===== src/rtl/song_player.sv =====
// song_player: auto-play sequencer feeding the keyboard tone generator.
// Walks a synchronous song ROM, holding each note for dur units plus a gap.
module song_player #(
  parameter int TICKS_PER_UNIT = 6_250_000,
  parameter int GAP_TICKS      = 500_000,
  parameter int SONG_NUM       = 3
) (
  input  logic       clk,
  input  logic       rst,
  input  logic       en,
  input  logic       btn_prev,
  input  logic       btn_pause,
  input  logic       btn_next,
  output logic [7:0] rom_addr,
  input  logic [8:0] rom_data,
  output logic [6:0] key,
  output logic [1:0] pitch,
  output logic [1:0] song_idx,
  output logic [5:0] note_idx,
  output logic       playing,
  output logic       paused,
  output logic       song_done
);

  localparam int TW = (TICKS_PER_UNIT > 1) ? $clog2(TICKS_PER_UNIT) : 1;
  localparam int GW = (GAP_TICKS > 1) ? $clog2(GAP_TICKS) : 1;
  localparam logic [TW-1:0] TLAST = TW'(TICKS_PER_UNIT - 1);
  localparam logic [GW-1:0] GLAST = GW'((GAP_TICKS > 0) ? GAP_TICKS - 1 : 0);
  localparam logic [1:0] SLAST = 2'(SONG_NUM - 1);

  typedef enum logic [2:0] {
    S_IDLE, S_FETCH, S_LOAD, S_PLAY, S_GAP, S_PAUSE
  } state_t;

  state_t state, saved;
  logic [TW-1:0] tick;
  logic [GW-1:0] gcnt;
  logic [3:0] units;
  logic [2:0] note_q;

  logic [1:0] song_inc, song_dec;
  logic [3:0] dur;
  logic play_end, gap_end, last_note;

  function automatic logic [6:0] onehot(input logic [2:0] n);
    onehot = (n == 3'd0) ? 7'd0 : 7'd1 << (n - 3'd1);
  endfunction

  assign song_inc  = (song_idx == SLAST) ? 2'd0 : song_idx + 2'd1;
  assign song_dec  = (song_idx == 2'd0) ? SLAST : song_idx - 2'd1;
  assign dur       = rom_data[3:0];
  assign play_end  = (tick == TLAST) && (units == 4'd1);
  assign gap_end   = (gcnt == GLAST);
  assign last_note = (note_idx == 6'd63);

  always_ff @(posedge clk) begin
    if (rst) begin
      state     <= S_IDLE;
      saved     <= S_IDLE;
      key       <= 7'd0;
      pitch     <= 2'd0;
      song_idx  <= 2'd0;
      note_idx  <= 6'd0;
      rom_addr  <= 8'd0;
      playing   <= 1'b0;
      paused    <= 1'b0;
      song_done <= 1'b0;
      tick      <= '0;
      gcnt      <= '0;
      units     <= 4'd0;
      note_q    <= 3'd0;
    end else begin
      song_done <= 1'b0;
      if (!en) begin
        state    <= S_IDLE;
        key      <= 7'd0;
        playing  <= 1'b0;
        paused   <= 1'b0;
        note_idx <= 6'd0;
        if (btn_next)
          song_idx <= song_inc;
        else if (btn_prev)
          song_idx <= song_dec;
      end else if (btn_next || btn_prev) begin
        // song change overrides everything; an end marker still reports
        song_idx <= btn_next ? song_inc : song_dec;
        note_idx <= 6'd0;
        key      <= 7'd0;
        playing  <= 1'b0;
        paused   <= 1'b0;
        state    <= S_FETCH;
        if (state == S_LOAD && dur == 4'd0)
          song_done <= 1'b1;
      end else begin
        unique case (state)
          S_IDLE: state <= S_FETCH;
          S_FETCH: begin
            rom_addr <= {song_idx, note_idx};
            state    <= S_LOAD;
          end
          S_LOAD: begin
            if (dur == 4'd0) begin
              song_done <= 1'b1;
              song_idx  <= song_inc;
              note_idx  <= 6'd0;
              state     <= S_FETCH;
            end else begin
              note_q  <= rom_data[6:4];
              pitch   <= rom_data[8:7];
              key     <= onehot(rom_data[6:4]);
              units   <= dur;
              tick    <= '0;
              gcnt    <= '0;
              playing <= 1'b1;
              state   <= S_PLAY;
            end
          end
          S_PLAY: begin
            // the cycle a pause lands in still counts as played
            if (tick == TLAST) begin
              tick  <= '0;
              units <= units - 4'd1;
            end else begin
              tick <= tick + TW'(1);
            end
            if (play_end) begin
              key <= 7'd0;
              if (GAP_TICKS == 0) begin
                playing <= 1'b0;
                state   <= S_FETCH;
                if (last_note) begin
                  song_done <= 1'b1;
                  song_idx  <= song_inc;
                  note_idx  <= 6'd0;
                end else begin
                  note_idx <= note_idx + 6'd1;
                end
              end else if (btn_pause) begin
                saved  <= S_GAP;
                paused <= 1'b1;
                state  <= S_PAUSE;
              end else begin
                state <= S_GAP;
              end
            end else if (btn_pause) begin
              saved  <= S_PLAY;
              key    <= 7'd0;
              paused <= 1'b1;
              state  <= S_PAUSE;
            end
          end
          S_GAP: begin
            if (gap_end) begin
              playing <= 1'b0;
              state   <= S_FETCH;
              if (last_note) begin
                song_done <= 1'b1;
                song_idx  <= song_inc;
                note_idx  <= 6'd0;
              end else begin
                note_idx <= note_idx + 6'd1;
              end
            end else begin
              gcnt <= gcnt + GW'(1);
              if (btn_pause) begin
                saved  <= S_GAP;
                paused <= 1'b1;
                state  <= S_PAUSE;
              end
            end
          end
          S_PAUSE: begin
            if (btn_pause) begin
              state  <= saved;
              paused <= 1'b0;
              if (saved == S_PLAY)
                key <= onehot(note_q);
            end
          end
          default: state <= S_IDLE;
        endcase
      end
    end
  end

endmodule


===== config.mk =====
export PLATFORM = ihp-sg13g2
export DESIGN_NAME = song_player
export DESIGN_NICKNAME = d
export VERILOG_FILES = /design/src/rtl/song_player.sv
export SDC_FILE = /design/constraint.sdc
export NUM_CORES = 1
export LEC_CHECK = 0
export BUFFER_PORTS_ARGS = -buffer_cell sg13g2_buf_2
export CORE_MARGIN = 25
export CORE_UTILIZATION = 52
export DETAILED_ROUTE_END_ITERATION = 10
export GPL_TIMING_DRIVEN = 1
export PLACE_DENSITY = 0.77
export SLEW_MARGIN = 20
export SYNTH_ARGS = -nofsm -noshare
export SYNTH_HDL_FRONTEND = slang
export SYNTH_SLANG_ARGS = --single-unit

===== constraint.sdc =====
create_clock -name clk -period 1.8 [get_ports clk]
set_input_delay 0.18 -clock clk [delete_from_list [all_inputs] [get_ports clk]]
set_output_delay 0.18 -clock clk [all_outputs]
set_load 0.02 [all_outputs]

==> parameters.txt, run 1 <==
Parameter                              Value

STA
  Crit share post-route ... 0.893
  Post-route clock skew ... 0.0117 ns
  Final-report hold violation count ... 0
  Transition time at the pin with the least slew margin ... 0.345 ns
  Total setup violations reported at the end of the flow ... 0
  Accumulated negative setup slack ... 0 ns
  Setup repair after global routing missed its margin ... false
  Max-fanout violation count ... 1
  Slew Viols, Final ... 0
  F_max ... 622 MHz
  Fin crit period ... ~1.6 ns
  Relative max-transition margin ... 0.862

Worst setup path
  Crit path max-delay cell type ... sg13g2_nor4_2
  Critical path endpoint category ... flop
  Critical path startpoint category ... flop
  Largest stage delay, worst path ... between 0.3 and 0.4 ns
  Cell-by-cell trace of the critical path ... nor2b_2 -> nand3_1 -> nor4_2 -> nand4_1 -> xor2_1 -> nor2_2
  Category of the most critical setup path ... flop to flop
  Required time worst endpoint ... 2.02 ns
  Worst-path maximum fanout ... 7
  Arrival time at the worst endpoint ... 1.82 ns

Clock tree
  Total of cells resized after clock tree synthesis ... 0
  Number of buffers inserted by hold repair at cts ... 0
  Clock latency of the later-clocked register in the worst-skew pair ... 0.34 ns
  Clock transition at path regs ... 0.04 ns
  TritonCTS clock tree ... done
  Number of buffers inserted by post-CTS setup repair ... 0
  Clock Tree Buf Depth ... 2
  H-tree lvl count ... 4
  Number of buffers created by CTS ... 17
  Clk Tree Root Cell ... sg13g2_buf_4
  Number of clock sinks ... 83

Placement
  Final HPWL DP ... 12400 um
  Placed cell count ... 690
  Cell area after placement ... 9710 um2
  I/O Buffers ... 42
  Final GP Congestion ... 0.510

Global routing
  Overflow after GRT ... 0
  Wire length of the first global-routing pass ... 26500 um
  GRT Util Overall ... 0.0668
  Vias in the first global route ... 4281
  Antenna violations before repair ... 0
  Largest net degree at the start of global routing ... 17

Job
  Max cap viols ... 0

Yosys
  Synthesis Warnings ... 1
  Post-synth top flop ... sg13g2_dfrbpq_1
  Average footprint of a synthesized cell ... about 16 um2
  Portion of synthesized cell area occupied by the leading cell type ... 0.447
  Count of cell types in the netlist ... 39
  Post-synthesis instance area ... 9090 um2
  Leading area contributor after synthesis ... sg13g2_dfrbpq_1
  Ranking of synthesized cells by area ... sg13g2_dfrbpq_1, sg13g2_nor2_1, sg13g2_a21oi_1, sg13g2_nand2_1, sg13g2_o21ai_1
  Sequential area share after synthesis ... 0.447
  Count of mapped cells out of synthesis ... 580
  Number of synthesized register bits ... 83

Cells and area
  Share of cells above drive strength 1 ... 0.118
  Non-filler cells, final ... 720
  ANT cells ... 0
  Number of nets at the end of the flow ... 724
  Syn-to-layout area delta ... 11.9%
  Post-route design area ... 10200 um2
  Filler instances ... approximately 900
  Area taken by flip-flops and latches ... around 4100 um2
  Multi-input combinational cell area ... 4330 um2

Routing
  # DRC ... 0
  Routed via count divided by cell count ... 6.08
  Wire per inst ... 22.2 um
  ANT nets after route ... 0
  Detailed-route via count ... 4381
  Drt initial violations ... 269
  Total wire length after detailed routing ... between 15000 and 20000 um
  DR pass1 iterations ... 5

Min path
  HP Class ... input pin to flop

Power and ir drop
  Worst voltage drop across the vdd grid ... 7.36 mV
  Power after layout ... 3850 uW
  Total power density per cell area ... 378 nW/um2
  LEAKAGE ... between 0.4 and 0.5 uW

Die
  Initial Utilization ... 0.538
  Area of the core ... 16900 um2
  Die Span Y ... between 150 and 200 um
  Horizontal extent of the die ... 182 um
  Number of top-level pins ... 43
  Die area ... 33200 um2
  Number of placement rows ... 34
  Tap cells ... 0

Status
  Result of the run ... finished with violations
  Violated checks ... max-fanout violations
==> layer usage <==
metal / track usage / routed length (um) / up-vias
Metal5: 0 / 0 / -
Metal4: 0 / 753 / 0
Metal3: 0.0996 / 6810 / 157
Metal2: 0.176 / 8420 / 1969
Metal1: - / - / 2255
==> critical path: cells and delay by family (launching register included) <==
| kind | cells | cell delay [ns] |
|---|---|---|
| simple gates | 5 | 1.08 |
| flops | 1 | 0.25 |
| xor+xnor | 1 | 0.14 |
==> per-stage QoR <==
| stage | worst slack [ns] | utilization | hold WS, ns |
|---|---|---|---|
| 2_1_floorplan | 0.442 | - | 0.267 |
| 3_3_place_gp | 0.302 | 0.575 | 0.286 |
| 6_report | 0.193 | 0.602 | 0.0425 |
| 4_1_cts | 0.195 | 0.602 | 0.0327 |
| 3_5_place_dp | 0.218 | 0.575 | 0.289 |
| 5_1_grt | 0.0376 | 0.602 | 0.00283 |
==> layout make-up <==
class / count / share of cell area
multi-input cells: 433 / 0.426
repair buffers: 75 / 0.0612
tie cells: 83 / 0.0592
flip-flops and latches: 83 / 0.400
inverters: 16 / 0.00856
clock inverters: 13 / 0.00695
clock buffers: 17 / 0.0385
==> cell usage in the layout, fill, tap and decap left out, types with 11 or more instances in the layout <==
master	netlist	routed
sg13g2_nand4_1	22	22
sg13g2_nor3_1	23	23
sg13g2_o21ai_1	36	36
sg13g2_nor2b_1	20	20
sg13g2_dfrbpq_1	83	83
sg13g2_nand2b_1	14	14
sg13g2_nand3b_1	11	11
sg13g2_tiehi	1	83
sg13g2_nor2_1	62	62
sg13g2_nand2_1	55	55
sg13g2_a21oi_1	46	46
sg13g2_xnor2_1	12	12
sg13g2_inv_1	16	29
sg13g2_nand3_1	24	24
sg13g2_buf_2	17	43
sg13g2_buf_1	16	32
sg13g2_xor2_1	19	19
sg13g2_and2_1	14	14
sg13g2_buf_8	7	16
sg13g2_nor4_1	13	13
==> cells in the mapped netlist, drive strengths merged (5+ instances only) <==
cell type / count
nand3b: 11
mux2: 7
nor3: 26
o21ai: 36
and4: 8
xnor2: 12
buf: 47
xor2: 19
nand2b: 14
and2: 14
nand4: 22
a221oi: 5
nand3: 24
nand2: 58
nor2b: 22
dfrbpq: 83
nor4: 19
or4: 7
inv: 16
a21oi: 48
nor2: 67
==> cells by family (layout without fill, tap and decap cells) <==
group / Yosys count / after routing / synth area share
AND/OR/NAND/NOR: 299 / 299 / 0.311
AO/OA/AOI/OAI: 96 / 96 / 0.102
flip-flops: 83 / 83 / 0.447
buffers and inverters: 63 / 121 / 0.0754
XOR/XNOR: 31 / 31 / 0.0495
multiplexers: 7 / 7 / 0.0140
other: 1 / 83 / 0.000798
==> flip-flops by register name, summed over array words and instances (netlist names) <==
register and count:
tick 23, gcnt 19, rom_addr 8, key 7, note_idx 6, units 4, note_q 3, saved 3
state 3, pitch 2, song_idx 2, paused 1, playing 1, song_done 1
==> power breakdown <==
group / internal (uW) / total, uW / switching (uW)
clock: 692 / 1200 / 507
combinational: 45.1 / 134 / 88.8
sequential: 2500 / 2510 / 9.30
total: 3240 / 3850 / 605
==> final timing paths <==
kind	from	endpoint	slack, ns	depth (start not counted)
worst max register to register	state[1]	tick[20]	0.19	6
worst min register to register	rom_addr[4]	rom_addr[4]	0.30	2
worst max-delay path	state[1]	tick[20]	0.19	6
worst min-delay path	btn_pause	paused	0.04	2
No activity file was read; power rests on OpenSTA's default activity.
==> run 2, diff against run 1 <==
PLACE_DENSITY = 0.72   (was 0.77)
==> run 2 against run 1 <==
Compared with the run above:
- the run still ends with max-fanout violations unresolved
- via count down 1.3%
- register-to-register slack got worse by 0.03 ns
- non-clock buffer count decreased by 3
- wire length shrank 0.92%
- sequential share of layout area increased by 0.086 points
- clock power barely moved
- setup slack got worse by 0.029 ns
- flip-flop and latch count is the same
- die area unchanged
- critical endpoint unchanged
==> parameters.txt, run 2 (synthesis gave the netlist of run 1 again) <==
Parameter                              Value

Status
  Result of the run ... finished with violations
  Violated checks ... max-fanout violations

Job
  Max cap viols ... 0 (unchanged)

STA
  Setup repair after global routing missed its margin ... false
  Crit share post-route ... 0.909 (+0.0163)
  Final-report hold violation count ... 0 (unchanged)
  Max-fanout violation count ... 1 (unchanged)
  Total setup violations reported at the end of the flow ... 0 (unchanged)
  Post-route clock skew ... 0.00489 ns (-0.00677 ns)
  Accumulated negative setup slack ... 0 ns (unchanged)
  F_max ... 611 MHz (-1.8%)
  Relative max-transition margin ... 0.853 (-0.00886)
  Slew Viols, Final ... 0 (unchanged)
  Fin crit period ... 1.64 ns (+0.0293 ns)
  Transition time at the pin with the least slew margin ... 0.367 ns (+0.0222 ns)

Routing
  Sum of routed wire segments on Metal2 ... 8360 um (-0.70%)
  Drt initial violations ... 253 (-5.9%)
  Routed via count divided by cell count ... 6.03 (-0.87%)
  WL Metal3 ... 6660 um (-2.1%)
  Wire per inst ... 22.1 um (-0.51%)
  DR pass1 iterations ... 4 (-1)
  Sum of Metal4 wire segment lengths after detailed routing ... 791 um (+5.0%)
  # DRC ... 0 (unchanged)
  Detailed-route via count ... 4325 (-1.3%)
  ANT nets after route ... 0 (unchanged)
  Total wire length after detailed routing ... 15800 um (-0.92%)

Die
  Initial Utilization ... 0.538 (unchanged)
  Die Span Y ... 182 um (unchanged)
  Number of placement rows ... 34 (unchanged)
  Number of top-level pins ... 43 (unchanged)
  Area of the core ... 16900 um2 (unchanged)
  Horizontal extent of the die ... 182 um (unchanged)
  Tap cells ... 0 (unchanged)
  Die area ... 33200 um2 (unchanged)

Cells and area
  Commonest non-fill, non-tap cells in the layout ... sg13g2_dfrbpq_1, sg13g2_tiehi, sg13g2_nor2_1
  Top Registers ... tick: 23 flops, gcnt: 19 flops, rom_addr: 8 flops
  Syn-to-layout area delta ... 11.7%
  Largest register FFs ... 23 (unchanged)
  Utilization of the core after routing ... 0.601 (-0.00129)
  Number of nets at the end of the flow ... 721 (-0.41%)
  Share of cells above drive strength 1 ... 0.119 (+0.000494)
  Post-route design area ... 10200 um2 (-0.21%)
  ANT cells ... 0 (unchanged)
  Register name with the most flops ... tick

Power and ir drop
  Worst voltage drop across the vdd grid ... 20.9 mV (+180%)
  LEAKAGE ... 0.456 uW (-0.93%)
  Total power density per cell area ... 378 nW/um2 (about the same)

Clock tree
  Number of buffers inserted by post-CTS setup repair ... 0 (unchanged)
  H-tree lvl count ... 4 (unchanged)
  Clock latency of the later-clocked register in the worst-skew pair ... 0.34 ns (about the same)
  TritonCTS clock tree ... done
  Clock Tree Buf Depth ... 2 (unchanged)
  Number of clock sinks ... 83 (unchanged)
  Total of cells resized after clock tree synthesis ... 0 (unchanged)
  Number of buffers inserted by hold repair at cts ... 0 (unchanged)
  Clk Tree Root Cell ... sg13g2_buf_4
  Number of buffers created by CTS ... 17 (unchanged)
  Clock transition at path regs ... 0.04 ns (about the same)

Worst setup path
  Critical path startpoint category ... flop
  Worst r2r path cells ... 6 (unchanged)
  Critical path endpoint category ... flop
  Worst-path maximum fanout ... 7 (unchanged)
  Reg-to-reg critical path endpoint ... tick[20]
  Category of the most critical setup path ... flop to flop
  Arrival time at the worst endpoint ... 1.85 ns (+0.03 ns)
  R2R setup slack ... 0.16 ns (-0.03 ns)
  Worst R2R Start ... state[1]
  Required time worst endpoint ... 2.01 ns (about the same)

Global routing
  Antenna violations before repair ... 0 (unchanged)
  Vias in the first global route ... 4284 (+0.070%)
  Wire length of the first global-routing pass ... 25900 um (-2.0%)
  GRT Util Overall ... 0.0650 (-0.00176)
  Overflow after GRT ... 0 (unchanged)
  Largest net degree at the start of global routing ... 17 (unchanged)

Placement
  Final HPWL DP ... 12400 um (-0.13%)
  Final GP Congestion ... 0.494 (-3.1%)
  I/O Buffers ... 42 (unchanged)
  Cell area after placement ... 9690 um2 (-0.22%)

Min path
  Endpoint of the worst hold path ... units[2]
  Start point of the worst min-delay path ... rst
  Number of stages on the worst hold path ... 2 (unchanged)
  HP Class ... input pin to flop
## run 2: per-layer routing
metal | track usage | part of all wire | up-vias
Metal3 | 0.0984 | 0.42 | 132
Metal1 | - | - | 2243
Metal2 | 0.169 | 0.53 | 1947
Metal5 | 0 | 0.0010 | -
Metal4 | 0.000402 | 0.050 | 3
## run 2: stage by stage
step | total power [uW] | instances | hold WS [ns] | setup slack (ns)
final | 3840 | 717 | 0.0184 | 0.164
after floorplan | 2640 | 662 | 0.267 | 0.442
after CTS | 3870 | 717 | 0.0113 | 0.183
after detailed placement | 2670 | 687 | 0.293 | 0.198
after global placement | 2670 | 687 | 0.285 | 0.257
after global routing | 3960 | 717 | 0.0122 | 0.0343
## run 2: critical path, stage by stage (launching register included)
cell and delay (ns):
sg13g2_dfrbpq_1 0.26, sg13g2_nor2b_2 0.21, sg13g2_nand3_1 0.31, sg13g2_nor4_2 0.34, sg13g2_nand4_1 0.21, sg13g2_xor2_1 0.14
sg13g2_nor2_2 0.05
## run 2: layout make-up
class / instances / area [um2]
multi-input cells: 433 / 4330
clock inverters: 13 / 70.8
inverters: 16 / 87.1
tie cells: 83 / 602
fillers: 924 / 6750
flip-flops and latches: 83 / 4070
clock buffers: 17 / 392
repair buffers: 72 / 601
## run 2: where the power goes
| group | internal [uW] | switching, uW |
|---|---|---|
| combinational | 44.8 | 86.7 |
| sequential | 2500 | 9.63 |
| clock | 692 | 503 |
| total | 3240 | 599 |
## run 2: worst max path at each step
stage	from	to	slack, ns	depth (start not counted)
3_5_place_dp	state[1]	tick[20]	0.20	6
6_report	state[1]	tick[20]	0.16	6
5_1_grt	state[1]	tick[20]	0.03	6
3_3_place_gp	state[1]	tick[20]	0.26	6
2_1_floorplan	gcnt[2]	song_idx[0]	0.44	8
4_1_cts	state[1]	tick[20]	0.18	6
==> run 3, diff against run 2 <==
CORE_ASPECT_RATIO = 1.25   (was not set)
==> run 3 against run 2 <==
Compared with the run above:
- the flow still finishes with violations (max-fanout violations)
- die area up 0.25%
- final area up 3.7%
- non-clock buffer count grew 2
- total power is 20% higher
- register-to-register slack gained 0.09 ns
- cell count grew 0.28%
- first-iteration DRC count fell by 0.79%
- sequential power barely moved
- setup slack better by 0.091 ns
- sequential share of layout area fell by 1.4 points
==> parameters.txt, run 3 (synthesis gave the netlist of run 1 again) <==
Parameter                              Value

Die
  Horizontal extent of the die ... 168 um (-7.7%)
  Number of placement rows ... 38 (+12%)
  Tap cells ... 0 (unchanged)
  Die Span Y ... 198 um (+8.6%)
  Initial Utilization ... 0.538 (about the same)
  Number of top-level pins ... 43 (unchanged)
  Die area ... 33300 um2 (+0.25%)
  Area of the core ... 16900 um2 (about the same)

Cells and area
  Post-route design area ... 10500 um2 (+3.7%)
  Non-filler cells, final ... 719 (+0.28%)
  Largest register FFs ... 23 (unchanged)
  Commonest non-fill, non-tap cells in the layout ... sg13g2_dfrbpq_1, sg13g2_tiehi, sg13g2_nor2_1
  Syn-to-layout area delta ... 15.7%
  Register name with the most flops ... tick
  Share of cells above drive strength 1 ... 0.118 (-0.000330)
  ANT cells ... 0 (unchanged)
  Number of nets at the end of the flow ... 723 (+0.28%)
  Top Registers ... tick: 23 flops, gcnt: 19 flops, rom_addr: 8 flops

Clock tree
  Clock transition at path regs ... 0.03 ns (about the same)
  TritonCTS clock tree ... done
  Clock latency of the later-clocked register in the worst-skew pair ... 0.30 ns (-0.04 ns)
  Clock Tree Buf Depth ... 2 (unchanged)
  Total of cells resized after clock tree synthesis ... 0 (unchanged)
  H-tree lvl count ... 4 (unchanged)
  Number of buffers inserted by hold repair at cts ... 0 (unchanged)
  Number of clock sinks ... 83 (unchanged)
  Number of buffers created by CTS ... 17 (unchanged)
  Number of buffers inserted by post-CTS setup repair ... 0 (unchanged)
  Clk Tree Root Cell ... sg13g2_buf_8

STA
  Worst Slack Setup Final ... 0.255 ns (+0.0906 ns)
  Slew Viols, Final ... 0 (unchanged)
  Crit share post-route ... 0.859 (-0.0503)
  F_max ... 647 MHz (+5.9%)
  Total setup violations reported at the end of the flow ... 0 (unchanged)
  Max-fanout violation count ... 1 (unchanged)
  Final-report hold violation count ... 0 (unchanged)
  Fin crit period ... 1.55 ns (-0.0906 ns)
  Relative max-transition margin ... 0.870 (+0.0161)
  Transition time at the pin with the least slew margin ... 0.327 ns (-0.0404 ns)
  Setup repair after global routing missed its margin ... false
  Post-route clock skew ... 0.00685 ns (+0.00196 ns)
  Accumulated negative setup slack ... 0 ns (unchanged)

Worst setup path
  Arrival time at the worst endpoint ... 1.72 ns (-0.13 ns)
  Worst-path maximum fanout ... 7 (unchanged)
  Critical path endpoint category ... flop
  Category of the most critical setup path ... flop to flop
  Required time worst endpoint ... 1.98 ns (-0.03 ns)
  Critical path startpoint category ... flop

Routing
  Routed via count divided by cell count ... 5.98 (-0.83%)
  Total wire length after detailed routing ... 15900 um (+0.34%)
  ANT nets after route ... 0 (unchanged)
  Drt initial violations ... 251 (-0.79%)
  # DRC ... 0 (unchanged)
  Wire per inst ... 22.1 um (about the same)
  Detailed-route via count ... 4301 (-0.55%)
  DR pass1 iterations ... 5 (+1)

Power and ir drop
  Power after layout ... 4600 uW (+20%)
  LEAKAGE ... 0.440 uW (-3.6%)
  Total power density per cell area ... 437 nW/um2 (+16%)
  Worst voltage drop across the vdd grid ... 15.5 mV (-26%)

Global routing
  Overflow after GRT ... 0 (unchanged)
  Wire length of the first global-routing pass ... 25900 um (-0.19%)
  Antenna violations before repair ... 0 (unchanged)
  Vias in the first global route ... 4148 (-3.2%)
  Largest net degree at the start of global routing ... 17 (unchanged)
  GRT Util Overall ... 0.0668 (+0.00179)

Placement
  Final GP Congestion ... 0.510 (+3.3%)
  Placed cell count ... 687 (unchanged)
  I/O Buffers ... 42 (unchanged)
  Final HPWL DP ... 12300 um (-0.52%)
  Cell area after placement ... 9690 um2 (unchanged)
  Worst setup timing slack at the placement stage ... 0.164 ns (-0.0336 ns)

Status
  Result of the run ... finished with violations
  Violated checks ... max-fanout violations

Job
  Max cap viols ... 0 (unchanged)

Min path
  HP Class ... input pin to flop
## run 3: cell count changes in the layout (fill, tap and decap cells not counted), sizes merged
cell	delta
buf	+2
## run 3: per-stage QoR
| step | util | hold slack (ns) |
|---|---|---|
| detailed placement | 0.574 | 0.291 |
| global placement | 0.574 | 0.286 |
| CTS | 0.622 | 0.0587 |
| global route | 0.623 | 0.0779 |
| floorplan | - | 0.267 |
| finish | 0.623 | 0.0859 |
## run 3: layer usage
layer / track usage / wire, um / share of wire
Metal2: 0.173 / 8700 / 0.55
Metal3: 0.102 / 6740 / 0.42
Metal4: 0.000135 / 438 / 0.028
Metal5: 0 / 5 / 0.00031
## run 3: critical path: stages, from the launching register on
cell and delay (ns):
sg13g2_dfrbpq_1 0.25, sg13g2_nor2b_2 0.20, sg13g2_nand3_1 0.16, sg13g2_buf_1 0.11, sg13g2_nor4_2 0.30, sg13g2_nand4_1 0.21
sg13g2_xor2_1 0.14, sg13g2_nor2_2 0.05
## run 3: where the power goes
| part | internal (uW) | total (uW) | switching [uW] |
|---|---|---|---|
| clock network | 1350 | 1950 | 603 |
| registers | 2510 | 2520 | 9.87 |
| logic | 45.0 | 133 | 87.5 |
## run 3: final timing paths
kind / cells after the start / startpoint / endpoint / slack, ns
worst max-delay path: 7 / state[1] / tick[20] / 0.25
worst min-delay path: 2 / btn_pause / paused / 0.09
worst max register to register: 7 / state[1] / tick[20] / 0.25
worst min register to register: 2 / rom_addr[7] / rom_addr[7] / 0.30
## run 3: layout make-up
class	count	area, um2
fillers	920	6370
flip-flops and latches	83	4070
tie cells	83	602
clock buffers	17	749
inverters	16	87.1
repair buffers	74	615
clock inverters	13	70.8
multi-input cells	433	4330
